===== src/rtl/sad_min_search_if.sv =====
// Host and SAD-engine signal bundle for sad_min_search.
// master: the search controller; slave: host plus SAD engine side.
interface sad_min_search_if #(
  parameter int IDX_W = 4
);
  logic             Start;
  logic             Busy;
  logic             Done;
  logic [IDX_W-1:0] Best_Idx;
  logic [31:0]      Best_Sad;
  logic [IDX_W-1:0] Cand_Sel;
  logic             Sad_Go;
  logic             Sad_Done;
  logic [31:0]      Sad_In;

  modport master (
    input  Start, Sad_Done, Sad_In,
    output Busy, Done, Best_Idx, Best_Sad, Cand_Sel, Sad_Go
  );

  modport slave (
    output Start, Sad_Done, Sad_In,
    input  Busy, Done, Best_Idx, Best_Sad, Cand_Sel, Sad_Go
  );
endinterface


===== src/rtl/sad_min_search.sv =====
// Best-match candidate search: issues one SAD pass per candidate and keeps the minimum.
// Optional macro SADMIN_ZERO_EXIT_EN: a zero SAD ends the search early.
module sad_min_search #(
  parameter int N_CAND = 16,
  parameter int IDX_W  = 4
) (
  input logic               Clk,
  input logic               Rst,
  sad_min_search_if.master  bus
);

  typedef enum logic [2:0] {
    S_IDLE,
    S_ISSUE,
    S_WAIT,
    S_NEXT,
    S_FIN
  } state_e;

  localparam logic [IDX_W-1:0] LAST_IDX = IDX_W'(N_CAND - 1);

  state_e           state_q, state_d;
  logic [IDX_W-1:0] cand_q, cand_d;
  logic [31:0]      min_q, min_d;
  logic [IDX_W-1:0] min_idx_q, min_idx_d;
  logic [31:0]      best_sad_q, best_sad_d;
  logic [IDX_W-1:0] best_idx_q, best_idx_d;

  always_comb begin
    state_d    = state_q;
    cand_d     = cand_q;
    min_d      = min_q;
    min_idx_d  = min_idx_q;
    best_sad_d = best_sad_q;
    best_idx_d = best_idx_q;
    case (state_q)
      S_IDLE: begin
        if (bus.Start) begin
          cand_d    = '0;
          min_d     = '1;
          min_idx_d = '0;
          state_d   = S_ISSUE;
        end
      end
      S_ISSUE: state_d = S_WAIT;
      S_WAIT: begin
        if (bus.Sad_Done) begin
          if (bus.Sad_In < min_q) begin
            min_d     = bus.Sad_In;
            min_idx_d = cand_q;
          end
`ifdef SADMIN_ZERO_EXIT_EN
          state_d = (bus.Sad_In == '0) ? S_FIN : S_NEXT;
`else
          state_d = S_NEXT;
`endif
        end
      end
      S_NEXT: begin
        if (cand_q == LAST_IDX) begin
          state_d = S_FIN;
        end else begin
          cand_d  = cand_q + 1'b1;
          state_d = S_ISSUE;
        end
      end
      S_FIN:   state_d = S_IDLE;
      default: state_d = S_IDLE;
    endcase
    // Results are latched on entry to FIN so they are valid during the Done cycle;
    // min_d covers the zero-exit path where the minimum is captured on the same edge.
    if (state_d == S_FIN) begin
      best_sad_d = min_d;
      best_idx_d = min_idx_d;
    end
  end

  always_ff @(posedge Clk) begin
    if (Rst) begin
      state_q    <= S_IDLE;
      cand_q     <= '0;
      min_q      <= '1;
      min_idx_q  <= '0;
      best_sad_q <= '0;
      best_idx_q <= '0;
    end else begin
      state_q    <= state_d;
      cand_q     <= cand_d;
      min_q      <= min_d;
      min_idx_q  <= min_idx_d;
      best_sad_q <= best_sad_d;
      best_idx_q <= best_idx_d;
    end
  end

  assign bus.Busy     = (state_q != S_IDLE);
  assign bus.Done     = (state_q == S_FIN);
  assign bus.Sad_Go   = (state_q == S_ISSUE);
  assign bus.Cand_Sel = cand_q;
  assign bus.Best_Sad = best_sad_q;
  assign bus.Best_Idx = best_idx_q;

endmodule


===== src/flat_wrapper.sv =====
// flat-port wrapper written by rule: the top's interface ports become plain ports
module sad_min_search_flat 
#(
  parameter int N_CAND = 16,
  parameter int IDX_W  = 4
)
  (Clk, Rst, bus_Start, bus_Sad_Done, bus_Sad_In, bus_Busy, bus_Done, bus_Best_Idx, bus_Best_Sad, bus_Cand_Sel, bus_Sad_Go);
  sad_min_search_if #(.IDX_W(IDX_W)) bus_i ();
  input logic Clk;
  input logic Rst;
  input wire logic [$bits(bus_i.Start)-1:0] bus_Start;
  input wire logic [$bits(bus_i.Sad_Done)-1:0] bus_Sad_Done;
  input wire logic [$bits(bus_i.Sad_In)-1:0] bus_Sad_In;
  output wire logic [$bits(bus_i.Busy)-1:0] bus_Busy;
  output wire logic [$bits(bus_i.Done)-1:0] bus_Done;
  output wire logic [$bits(bus_i.Best_Idx)-1:0] bus_Best_Idx;
  output wire logic [$bits(bus_i.Best_Sad)-1:0] bus_Best_Sad;
  output wire logic [$bits(bus_i.Cand_Sel)-1:0] bus_Cand_Sel;
  output wire logic [$bits(bus_i.Sad_Go)-1:0] bus_Sad_Go;
  assign bus_i.Start = bus_Start;
  assign bus_i.Sad_Done = bus_Sad_Done;
  assign bus_i.Sad_In = bus_Sad_In;
  assign bus_Busy = bus_i.Busy;
  assign bus_Done = bus_i.Done;
  assign bus_Best_Idx = bus_i.Best_Idx;
  assign bus_Best_Sad = bus_i.Best_Sad;
  assign bus_Cand_Sel = bus_i.Cand_Sel;
  assign bus_Sad_Go = bus_i.Sad_Go;
  sad_min_search #(.N_CAND(N_CAND), .IDX_W(IDX_W)) u_core (.Clk(Clk), .Rst(Rst), .bus(bus_i));
endmodule

===== config.mk =====
export PLATFORM = asap7
export DESIGN_NAME = sad_min_search_flat
export DESIGN_NICKNAME = d
export VERILOG_FILES = /design/src/rtl/sad_min_search_if.sv /design/src/rtl/sad_min_search.sv /design/src/flat_wrapper.sv
export SDC_FILE = /design/constraint.sdc
export NUM_CORES = 1
export LEC_CHECK = 0
export BUFFER_PORTS_ARGS = -buffer_cell BUFx2_ASAP7_75t_R
export CAP_MARGIN = 20
export CORE_ASPECT_RATIO = 1.1
export CORE_MARGIN = 1.2
export CORE_UTILIZATION = 40
export CORNER = BC
export CTS_BUF_LIST = BUFx4_ASAP7_75t_R BUFx8_ASAP7_75t_R
export DETAILED_ROUTE_END_ITERATION = 6
export GPL_TIMING_DRIVEN = 0
export SYNTH_ARGS = -nofsm -noshare
export SYNTH_HDL_FRONTEND = slang
export SYNTH_SLANG_ARGS = --single-unit

===== constraint.sdc =====
# times in ps, capacitances in fF
create_clock -name Clk -period 340 [get_ports Clk]
set_clock_uncertainty 15 [all_clocks]
set_input_delay 17 -clock Clk [delete_from_list [all_inputs] [get_ports Clk]]
set_output_delay 17 -clock Clk [all_outputs]
set_load 0.5 [all_outputs]

==> run metrics, run 1 <==
internal reg-to-reg setup slack=43 ps; wire per inst=roughly 1.9 µm; RSZ-0062 raised after global routing=no; top-area cell type share of the netlist area=0.375; Pint=0.519 mW; Fmax=3370 MHz; Critical Path Fanout Max=10; status=complete, no violations; max-cap viol count=0; M3 routed WL=658 µm; Worst Tran Pin Value=81.8 ps; Synth Cell Area=61.4 µm²; library cells used by synthesis=30; Area after DPL=69.8 µm²; first-pass GRT wire length=2250 µm; DRC errors left=0; Final #Nets=670; mean post-synth cell area=0.130 µm²; crit path capture type=flip-flop; Yosys reg bits=79; Inserted Clock Buffers=9; GPL Wtd Cong=0.542; Hold Slack=3.18 ps; post-layout util=0.517; die area=219 µm²; Port Buffer Count=between 70 and 80; post-synth net total=508; Post-synth ARST share=0; Via Count=4800; DRT M2 WL=567 µm; Routed WL=1380 µm; maximum root-to-sink buffer count=2; Via density=6.55; Flop pwr share=0.512; Seq/Total Area, Yosys=0.375; Finished Layout Cells=about 730; postcts setup bufs=0; leading area contributor after synthesis=DFFHQNx1; largest net degree at the start of global routing=13; Row Count=47; die height=~15 µm; area of the core=149 µm²; wire length on M4=106 µm; Slew HR=0.744; reg2reg start=u_core.min_q[30]$_SDFF_PP1_; Antenna Cells=0; Hold Crit Start=bus_Sad_In[4]; DP Wirelength=1010 µm; top cells by count, synth=79 x DFFHQNx1, 72 x INVx1, 58 x AO21x1; post-route setup TNS=0 ps; Psw=0.185 mW; Pwr Total=0.705 mW; CTS H-tree lvls=3; CP startpoint=u_core.min_q[30]$_SDFF_PP1_; area growth from synthesis to layout=25.1%; Final Hold Fails=0; warnings from Yosys=1; Worst EP required=about 370 ps; I/O pin cnt=between 70 and 80; later-pin clock latency in the skew report=between 40 and 50 ps; startpoint class of the critical path=flip-flop; TritonCTS Sinks=79; PD cells=a little over 9000 nW/µm²; critical path class=reg2reg; GRT overflow=0; share of layout cells above drive strength 1=0.424; Die Width=approximately 14 µm; Static Leak=between 50 and 60 nW; Clk pwr share=0.327; fin crit share=0.874; Global Route Usage Sum=0.0799; initial core utilization=0.413; Root Buffer=BUFx4; Synth area leaders=DFFHQNx1 38%, AO21x1 8.3%, NAND3x1 7.3%, AO22x1 7.1%, NAND2x1 5.4%; Pins Over Slew Limit=0; CTS tree=built; Max VDD drop=between 2000 and 2500 µV; final setup fails=0; vias in the first global route=4694; DP Worst Slack=52.5 ps; Post-DRT Antenna Nets=0; top_reg_cell synth=DFFHQNx1; HP Class=in2reg; dpl cells=643; Comb pwr share=0.161; final worst-path setup slack=43.0 ps; router iterations before antenna repair=4; shortest period the worst path allows=297 ps; initial DRC count=slightly below 100; switching part of the total power=0.263; top-count cell post-synth=DFFHQNx1; Worst Path Arrival=324 ps; CTS clk-pin slew, worst paths=18 ps; Final Cell Area=76.8 µm²; Cells after Synth=between 400 and 500
worst max-delay path, cell delays in order (launching register included):
cell	delay, ps
DFFHQNx1	46
XOR2x2	30
AND4x1	28
AND5x1	35
OAI21x1	15
AND3x1	19
BUFx3	21
BUFx3	27
NAND3x1	20
AO21x1	14
BUFx2	13
what timing repair did:
item | 4_1_cts | 5_1_grt
gates resized for setup | 0 | 0
hold buffers | 71 | 3
endpoints found under the hold margin | 34 | 3
final cells by class:
| type | count | area [µm²] |
|---|---|---|
| Sequential cell | 79 | 23.0 |
| Clock buffer | 13 | 1.47 |
| Multi-Input combinational cell | 292 | 33.0 |
| Tap cell | 94 | 2.74 |
| Fill cell | 800 | 71.9 |
| Clock inverter | 3 | 0.204 |
| Timing Repair Buffer | 151 | 11.0 |
| Buffer | 29 | 2.20 |
| Inverter | 72 | 3.15 |
layout by cell type (no fill, tap or decap), types with 2 or more instances in the layout:
master,n
AND2x2,16
AND3x1,14
AND4x1,8
AND5x1,3
AO21x1,58
AO221x1,2
AO22x1,33
AOI211x1,2
AOI21x1,8
AOI22x1,3
BUFx2,176
BUFx3,3
BUFx4,11
BUFx8,2
DFFHQNx1,79
INVx1,72
INVx2,2
MAJx2,6
NAND2x1,38
NAND3x1,28
NOR2x1,5
OA211x2,21
OA21x2,6
OAI21x1,6
OR2x2,3
OR4x1,7
XNOR2x2,2
XOR2x2,19
registers in the layout, summed over array words and instances (netlist names):
name / count
u_core.min_q: 32
u_core.state_q: 3
u_core.bus.Best_Sad: 32
u_core.bus.Cand_Sel: 4
u_core.bus.Best_Idx: 4
u_core.min_idx_q: 4
cell families (layout without fill, tap and decap cells):
kind of cell / count (synthesis) / after routing / synth area share
and+or+nand+nor: 122 / 122 / 0.212
AOI/OAI and AO/OA: 142 / 142 / 0.255
buffers and inverters: 101 / 268 / 0.0871
xor gates and xnor gates: 22 / 22 / 0.0577
adders and majority gates: 6 / 6 / 0.0128
DFF: 79 / 79 / 0.375
final timing paths:
path	cells past startpoint	end
hold reg to reg	2	u_core.bus.Best_Sad[23]$_SDFFE_PP0P_
setup reg to reg	10	u_core.min_q[10]$_SDFF_PP1_
hold / removal	4	u_core.min_q[4]$_SDFF_PP1_
setup / recovery	10	u_core.min_q[10]$_SDFF_PP1_
power groups by stage:
stage	clock (mW)	combinational, mW	sequential (mW)
3_5_place_dp	0	0.0959	0.375
4_1_cts	0.234	0.113	0.361
6_report	0.230	0.113	0.361
2_1_floorplan	0	0.0709	0.374
5_1_grt	0.244	0.119	0.361
3_3_place_gp	0	0.0956	0.375
routing by layer:
metal / global-route usage / share of wire / up-vias
M7: 0 / 0 / -
M6: 0 / 0 / 0
M5: 0.0286 / 0.036 / 0
M4: 0.0241 / 0.077 / 53
M3: 0.160 / 0.48 / 219
M2: 0.176 / 0.41 / 2592
M1: - / - / 1936
Note: power is estimated with default switching activity, not from simulation.
==> run 2: changes to the inputs <==
--- a/config.mk
+++ b/config.mk
@@ -5,6 +5,7 @@
 export SDC_FILE = /design/constraint.sdc
 export NUM_CORES = 1
 export LEC_CHECK = 0
+export ABC_AREA = 1
 export BUFFER_PORTS_ARGS = -buffer_cell BUFx2_ASAP7_75t_R
 export CAP_MARGIN = 20
 export CORE_ASPECT_RATIO = 1.1
@@ -14,6 +15,7 @@
 export CTS_BUF_LIST = BUFx4_ASAP7_75t_R BUFx8_ASAP7_75t_R
 export DETAILED_ROUTE_END_ITERATION = 6
 export GPL_TIMING_DRIVEN = 0
+export SLEW_MARGIN = 10
 export SYNTH_ARGS = -nofsm -noshare
 export SYNTH_HDL_FRONTEND = slang
 export SYNTH_SLANG_ARGS = --single-unit
==> run 2 against run 1 <==
Global-route usage is 0.18 points lower. Cell area is 19% higher. Via count is 17% higher. Sequential power is 2% higher. Power is 15% higher. Largest cell class unchanged. Largest power group unchanged. Cell count is 26% higher. Highest routed layer unchanged.
==> run metrics, run 2 <==
Psw=0.257 mW (+39%); Die Width=15.5 µm (+9.3%); Inserted Clock Buffers=9 (unchanged); post-route setup TNS=0 ps (unchanged); Worst Path Arrival=300 ps (-24 ps); Port Buffer Count=77 (unchanged); shortest period the worst path allows=279 ps (-17.6 ps); top-area cell type share of the netlist area=0.303 (-0.0720); Pwr Total=0.814 mW (+15%); crit path capture type=flip-flop; Cells after Synth=661 (+40%); status=complete, no violations; Hold Crit Start=bus_Sad_In[2]; DP Wirelength=1230 µm (+22%); reg2reg start=u_core.min_q[30]$_SDFF_PP1_; critical path class=reg2reg; PD cells=8920 nW/µm² (-2.7%); Routed WL=1610 µm (+16%); CTS H-tree lvls=3 (unchanged); later-pin clock latency in the skew report=48 ps (about the same); Final #Nets=851 (+27%); Clk pwr share=0.295 (-0.032); postcts setup bufs=0 (unchanged); GPL Wtd Cong=0.534 (-1.5%); Synth Cell Area=76.0 µm² (+24%); first-pass GRT wire length=2650 µm (+18%); Critical Path Fanout Max=10 (unchanged); Synth area leaders=DFFHQNx1 30%, NAND2x1 13%, OAI21x1 12%, AOI21x1 11%, NOR2x1 7.0%; CTS clk-pin slew, worst paths=20 ps (about the same); CP max-delay cell=DFFHQNx1; I/O pin cnt=79 (unchanged); worst path cell trace=XOR2x2, NAND2x2, NOR3x1, NAND2x1, NOR2x1, INVx1, OAI21x1, BUFx6f, OAI21x1, OAI21x1, NAND2x1; Comb pwr share=0.252 (+0.091); Seq/Total Area, Yosys=0.303 (-0.0720); Row Count=52 (+11%); top cells by count, synth=111 x INVx1, 109 x NAND2x1, 79 x DFFHQNx1; HP Class=in2reg; DP Worst Slack=63.8 ps (+11.3 ps); final worst-path setup slack=60.6 ps (+17.6 ps); TritonCTS Sinks=79 (unchanged); fin crit share=0.822 (-0.0518); area growth from synthesis to layout=20.0%; top-count cell post-synth=INVx1; largest net degree at the start of global routing=13 (unchanged); Global Route Usage Sum=0.0780 (-0.00182); internal reg-to-reg setup slack=61 ps (+18 ps); die height=16.9 µm (+9.5%); library cells used by synthesis=23 (-23%); Yosys reg bits=79 (unchanged); # resized after CTS=0 (unchanged); CTS tree=built; RSZ-0062 raised after global routing=no; top_reg_cell synth=DFFHQNx1; share of layout cells above drive strength 1=0.310 (-0.114); Worst EP required=361 ps (-6 ps); mean post-synth cell area=0.115 µm² (-12%); most common cell after layout, fill and taps aside=BUFx2; Antenna Cells=0 (unchanged); Most Frequent Cell on Critical Path=OAI21x1; Static Leak=57.8 nW (+15%); Fmax=3580 MHz (+6.3%); DRC errors left=0 (unchanged); GRT overflow=0 (unchanged); Via Count=5624 (+17%); Root Buffer=BUFx4; switching part of the total power=0.316 (+0.0534); Cells on Worst Hold Path=6 (+2); Final Hold Fails=0 (unchanged); Pins Over Slew Limit=0 (unchanged); area of the core=183 µm² (+23%); startpoint class of the critical path=flip-flop; Pint=0.556 mW (+7.1%); max incr delay on CP=51 ps (+5 ps); final setup fails=0 (unchanged); post-synth net total=697 (+37%); hold_buf cts=66 (-7.0%); Max VDD drop=2510 µV (+8.7%); Worst R2R End=u_core.min_q[21]$_SDFF_PP1_; most frequent cells in the layout=167 x BUFx2, 111 x INVx1, 109 x NAND2x1; Post-DRT Antenna Nets=0 (unchanged); max-cap viol count=0 (unchanged); wire per inst=1.74 µm (-7.9%); initial core utilization=0.414 (+0.00119); Slew HR=0.770 (+0.0261); initial DRC count=38 (-62%); maximum root-to-sink buffer count=2 (unchanged); die area=262 µm² (+20%); leading area contributor after synthesis=DFFHQNx1; Worst Tran Pin Value=73.5 ps (-8.36 ps); Worst Reg2Reg Path Length in Cells=11 (+1); Flop pwr share=0.453 (-0.059); warnings from Yosys=1 (unchanged); Via density=6.09 (-7.1%); vias in the first global route=5671 (+21%); router iterations before antenna repair=3 (-1); Hold Path Sink=u_core.min_q[2]$_SDFF_PP1_; Post-synth ARST share=0 (unchanged)
run 2: worst max-delay path by stage:
| stage | from | end | slack (ps) | cells past startpoint |
|---|---|---|---|---|
| after floorplan | u_core.min_q[30]$_SDFF_PP1_ | u_core.bus.Best_Sad[3]$_SDFFE_PP0P_ | 83 | 11 |
| after global placement | u_core.min_q[30]$_SDFF_PP1_ | u_core.bus.Best_Sad[18]$_SDFFE_PP0P_ | 66 | 10 |
| after detailed placement | u_core.min_q[30]$_SDFF_PP1_ | u_core.bus.Best_Sad[7]$_SDFFE_PP0P_ | 64 | 11 |
| after CTS | u_core.min_q[30]$_SDFF_PP1_ | u_core.min_q[23]$_SDFF_PP1_ | 62 | 11 |
| after global routing | u_core.min_q[30]$_SDFF_PP1_ | u_core.min_q[15]$_SDFF_PP1_ | 47 | 11 |
| final | u_core.min_q[30]$_SDFF_PP1_ | u_core.min_q[21]$_SDFF_PP1_ | 61 | 11 |
run 2: critical path: cells and delay by family (launching register included):
family,cells,cell delay (ps)
and+or+nand+nor,5,73
buffers and inverters,2,39
AOI/OAI and AO/OA,3,52
xor gates and xnor gates,1,31
DFF,1,51
run 2: final cells by class:
type                       count  area, µm²
buffer                        39       3.53
timing repair buffer         143       10.4
fill                        1054       92.3
inverter                     115       5.09
clock buffer                  13       1.55
tap                          104       3.03
multi-input combinational    428       44.3
sequential                    79       23.0
clock inverter                 3      0.190
run 2: through the flow:
stage | cells | area, µm² | hold WS, ps | util
after floorplan | 661 | 76.0 | 17.1 | -
after detailed placement | 842 | 84.6 | 30.1 | 0.461
after global placement | 842 | 84.6 | 30.2 | 0.461
after CTS | 924 | 91.2 | 0.243 | 0.497
final | 924 | 91.2 | 2.30 | 0.497
after global routing | 924 | 91.2 | 1.72 | 0.497
run 2: power by group through the flow:
| stage | Combinational, mW | Clock [mW] | Sequential, mW |
|---|---|---|---|
| 6_report | 0.205 | 0.240 | 0.369 |
| 5_1_grt | 0.215 | 0.252 | 0.369 |
| 4_1_cts | 0.207 | 0.243 | 0.369 |
| 3_5_place_dp | 0.189 | 0 | 0.382 |
| 3_3_place_gp | 0.187 | 0 | 0.382 |
| 2_1_floorplan | 0.155 | 0 | 0.382 |
run 2: cell families (layout without fill, tap and decap cells):
logic type | after synthesis | in the layout | share of synthesized area
DFF | 79 | 79 | 0.303
and+or+nand+nor | 200 | 200 | 0.236
AOI/OAI and AO/OA | 202 | 202 | 0.292
buffers and inverters | 154 | 313 | 0.113
xor gates and xnor gates | 26 | 26 | 0.0549
run 2: routing by layer:
layer	vias to the layer above	wire length, µm	global-route usage
M5	0	49	0.0235
M1	2356	-	-
M7	-	0	0
M3	201	823	0.166
M2	3017	638	0.169
M4	50	93	0.0183
M6	0	0	0
==> run 3: changes to the inputs <==
==> constraint.sdc (replaced) <==
# times in ps, capacitances in fF
create_clock -name Clk -period 260 [get_ports Clk]
set_clock_uncertainty 15 [all_clocks]
set_input_delay 13 -clock Clk [delete_from_list [all_inputs] [get_ports Clk]]
set_output_delay 13 -clock Clk [all_outputs]
set_load 0.5 [all_outputs]
==> run 3 against run 2 <==
Sequential power rose by 31%. Global-route usage rose by 0.061 points. Flip-flop and latch count did not move. Critical path depth grew 3. Power up 32%. Non-clock buffer count grew 14. Highest routed layer unchanged.
==> run metrics, run 3 (synthesis results as in run 2) <==
status=complete, no violations; Hold Crit Start=bus_Sad_In[0]; crit path capture type=flip-flop; DRC errors left=0 (unchanged); largest net degree at the start of global routing=13 (unchanged); TritonCTS Sinks=79 (unchanged); CP startpoint=u_core.min_q[15]$_SDFF_PP1_; startpoint class of the critical path=flip-flop; initial core utilization=0.414 (unchanged); PD cells=11600 nW/µm² (+30%); HP Class=in2reg; Finished Layout Cells=938 (+1.5%); CP Capture Point=u_core.bus.Best_Idx[2]$_SDFFE_PP0P_; Global Route Usage Sum=0.0787 (+0.000605); area growth from synthesis to layout=21.7%; internal reg-to-reg setup slack=7 ps (-54 ps); CTS clk-pin slew, worst paths=20 ps (about the same); die height=16.9 µm (unchanged); Worst Reg2Reg Path Length in Cells=14 (+3); cell family with most CP delay=buffers and inverters; reg2reg start=u_core.min_q[15]$_SDFF_PP1_; Die Width=15.5 µm (unchanged); Cells on Worst Hold Path=7 (+1); Slew HR=0.798 (+0.0281); FILL cells=1059 (+0.47%); critical path class=reg2reg; Max VDD drop=3310 µV (+32%); CTS tree=built; Critical Path Fanout Max=5 (-5); shortest period the worst path allows=253 ps (-26.5 ps); most common cell after layout, fill and taps aside=BUFx2; maximum root-to-sink buffer count=2 (unchanged); Antenna Cells=0 (unchanged); I/O pin cnt=79 (unchanged); most frequent cells in the layout=172 x BUFx2, 111 x INVx1, 107 x NAND2x1; CP bufs+invs=5 (+3); Inserted Clock Buffers=9 (unchanged); later-pin clock latency in the skew report=48 ps (about the same); Final #Nets=865 (+1.6%); area of the multi-input gates=44.5 µm² (+0.26%); max incr delay on CP=40 ps (-11 ps); Worst R2R End=u_core.bus.Best_Idx[2]$_SDFFE_PP0P_; Worst EP required=283 ps (-78 ps); Via Count=5705 (+1.4%); Worst Path Arrival=276 ps (-24 ps); Pins Over Slew Limit=0 (unchanged); dpl cells=842 (unchanged); Static Leak=59.0 nW (+2.1%); GPL Wtd Cong=0.534 (unchanged); final setup fails=0 (unchanged); FF+latch area=23.1 µm² (+0.19%); Final Hold Fails=0 (unchanged); worst path cell trace=BUFx6f, XOR2x2, NAND2x2, INVx2, NAND2x2, INVx2, NAND2x2, INVx1, AOI21x1, OAI21x1, BUFx3, OAI21x1, OAI21x1, AOI21x1; Worst Tran Pin Value=64.5 ps (-9.00 ps); first-pass GRT wire length=2670 µm (+0.76%); Port Buffer Count=77 (unchanged); Fmax=3950 MHz (+10%); CTS H-tree lvls=3 (unchanged); share of layout cells above drive strength 1=0.327 (+0.0176); die area=262 µm² (unchanged); Worst path depth=14 (+3); RSZ-0062 raised after global routing=yes; Routed WL=1630 µm (+1.8%); initial DRC count=50 (+32%); Root Buffer=BUFx4; wire per inst=1.74 µm (+0.29%); Row Count=52 (unchanged); DP Wirelength=1230 µm (unchanged); area of the core=183 µm² (unchanged); Via density=6.08 (about the same); CP max-delay cell=DFFHQNx1; Post-DRT Antenna Nets=0 (unchanged); fin crit share=0.973 (+0.151); Hold Slack=2.75 ps (+0.447 ps); router iterations before antenna repair=3 (unchanged); max-cap viol count=0 (unchanged); vias in the first global route=5703 (+0.56%); GRT overflow=0 (unchanged)
==> run 3: cell types whose count changed in the layout (fill, tap and decap cells not counted) <==
cell and delta:
NAND2x2 +2, NAND2x1 -2, DFFHQNx1 -3, DFFHQNx2 +3, BUFx2 +5, BUFx3 +9
==> run 3: final cells by class <==
type	instances	area share
clock inverter	3	0.00205
buffer	39	0.0381
timing repair buffer	157	0.125
inverter	115	0.0550
sequential	79	0.250
tap	104	0.0328
clock buffer	13	0.0167
multi-input combinational	428	0.481
==> run 3: report_power, final <==
part / internal [mW] / switching [mW]
sequential: 0.472 / 0.0101
clock: 0.148 / 0.166
combinational: 0.112 / 0.162
total: 0.731 / 0.339
==> run 3: worst min-delay path by stage <==
stage / endpoint
2_1_floorplan: u_core.min_q[31]$_SDFF_PP1_
3_3_place_gp: u_core.bus.Best_Sad[26]$_SDFFE_PP0P_
3_5_place_dp: u_core.bus.Best_Sad[2]$_SDFFE_PP0P_
4_1_cts: u_core.min_q[0]$_SDFF_PP1_
5_1_grt: u_core.min_q[0]$_SDFF_PP1_
6_report: u_core.min_q[0]$_SDFF_PP1_
==> run 3: per-layer routing <==
layer / GRT usage / part of all wire / up-vias / routed length [µm]
M7: 0 / 0 / - / 0
M2: 0.170 / 0.40 / 3080 / 649
M4: 0.0180 / 0.058 / 51 / 94
M3: 0.168 / 0.51 / 189 / 840
M1: - / - / 2385 / -
M6: 0 / 0 / 0 / 0
M5: 0.0235 / 0.030 / 0 / 49
==> run 3: tightest hold or removal path: stages <==
cell	delay (ps)
BUFx2	10
BUFx2	13
BUFx2	13
INVx1	6
OAI21x1	7
OAI21x1	11
NAND2x1	6
==> run 3: through the flow <==
step | setup slack, ps | setup TNS (ps) | util | power (mW) | area (µm²)
global route | -2.22 | -11.7 | 0.504 | 1.10 | 92.5
global placement | -13.6 | -633 | 0.461 | 0.745 | 84.6
finish | 7.06 | 0 | 0.504 | 1.07 | 92.5
detailed placement | -16.2 | -890 | 0.461 | 0.748 | 84.6
CTS | 2.99 | 0 | 0.500 | 1.07 | 91.8
floorplan | 2.53 | 0 | - | 0.702 | 76.0
==> run 3: what timing repair did <==
item	4_1_cts	5_1_grt
endpoints found under the setup margin	64	70
pin swaps	2	5
hold endpoints to repair	78	0
setup buffers	3	6
hold buffers	71	0
gates resized for setup	0	5
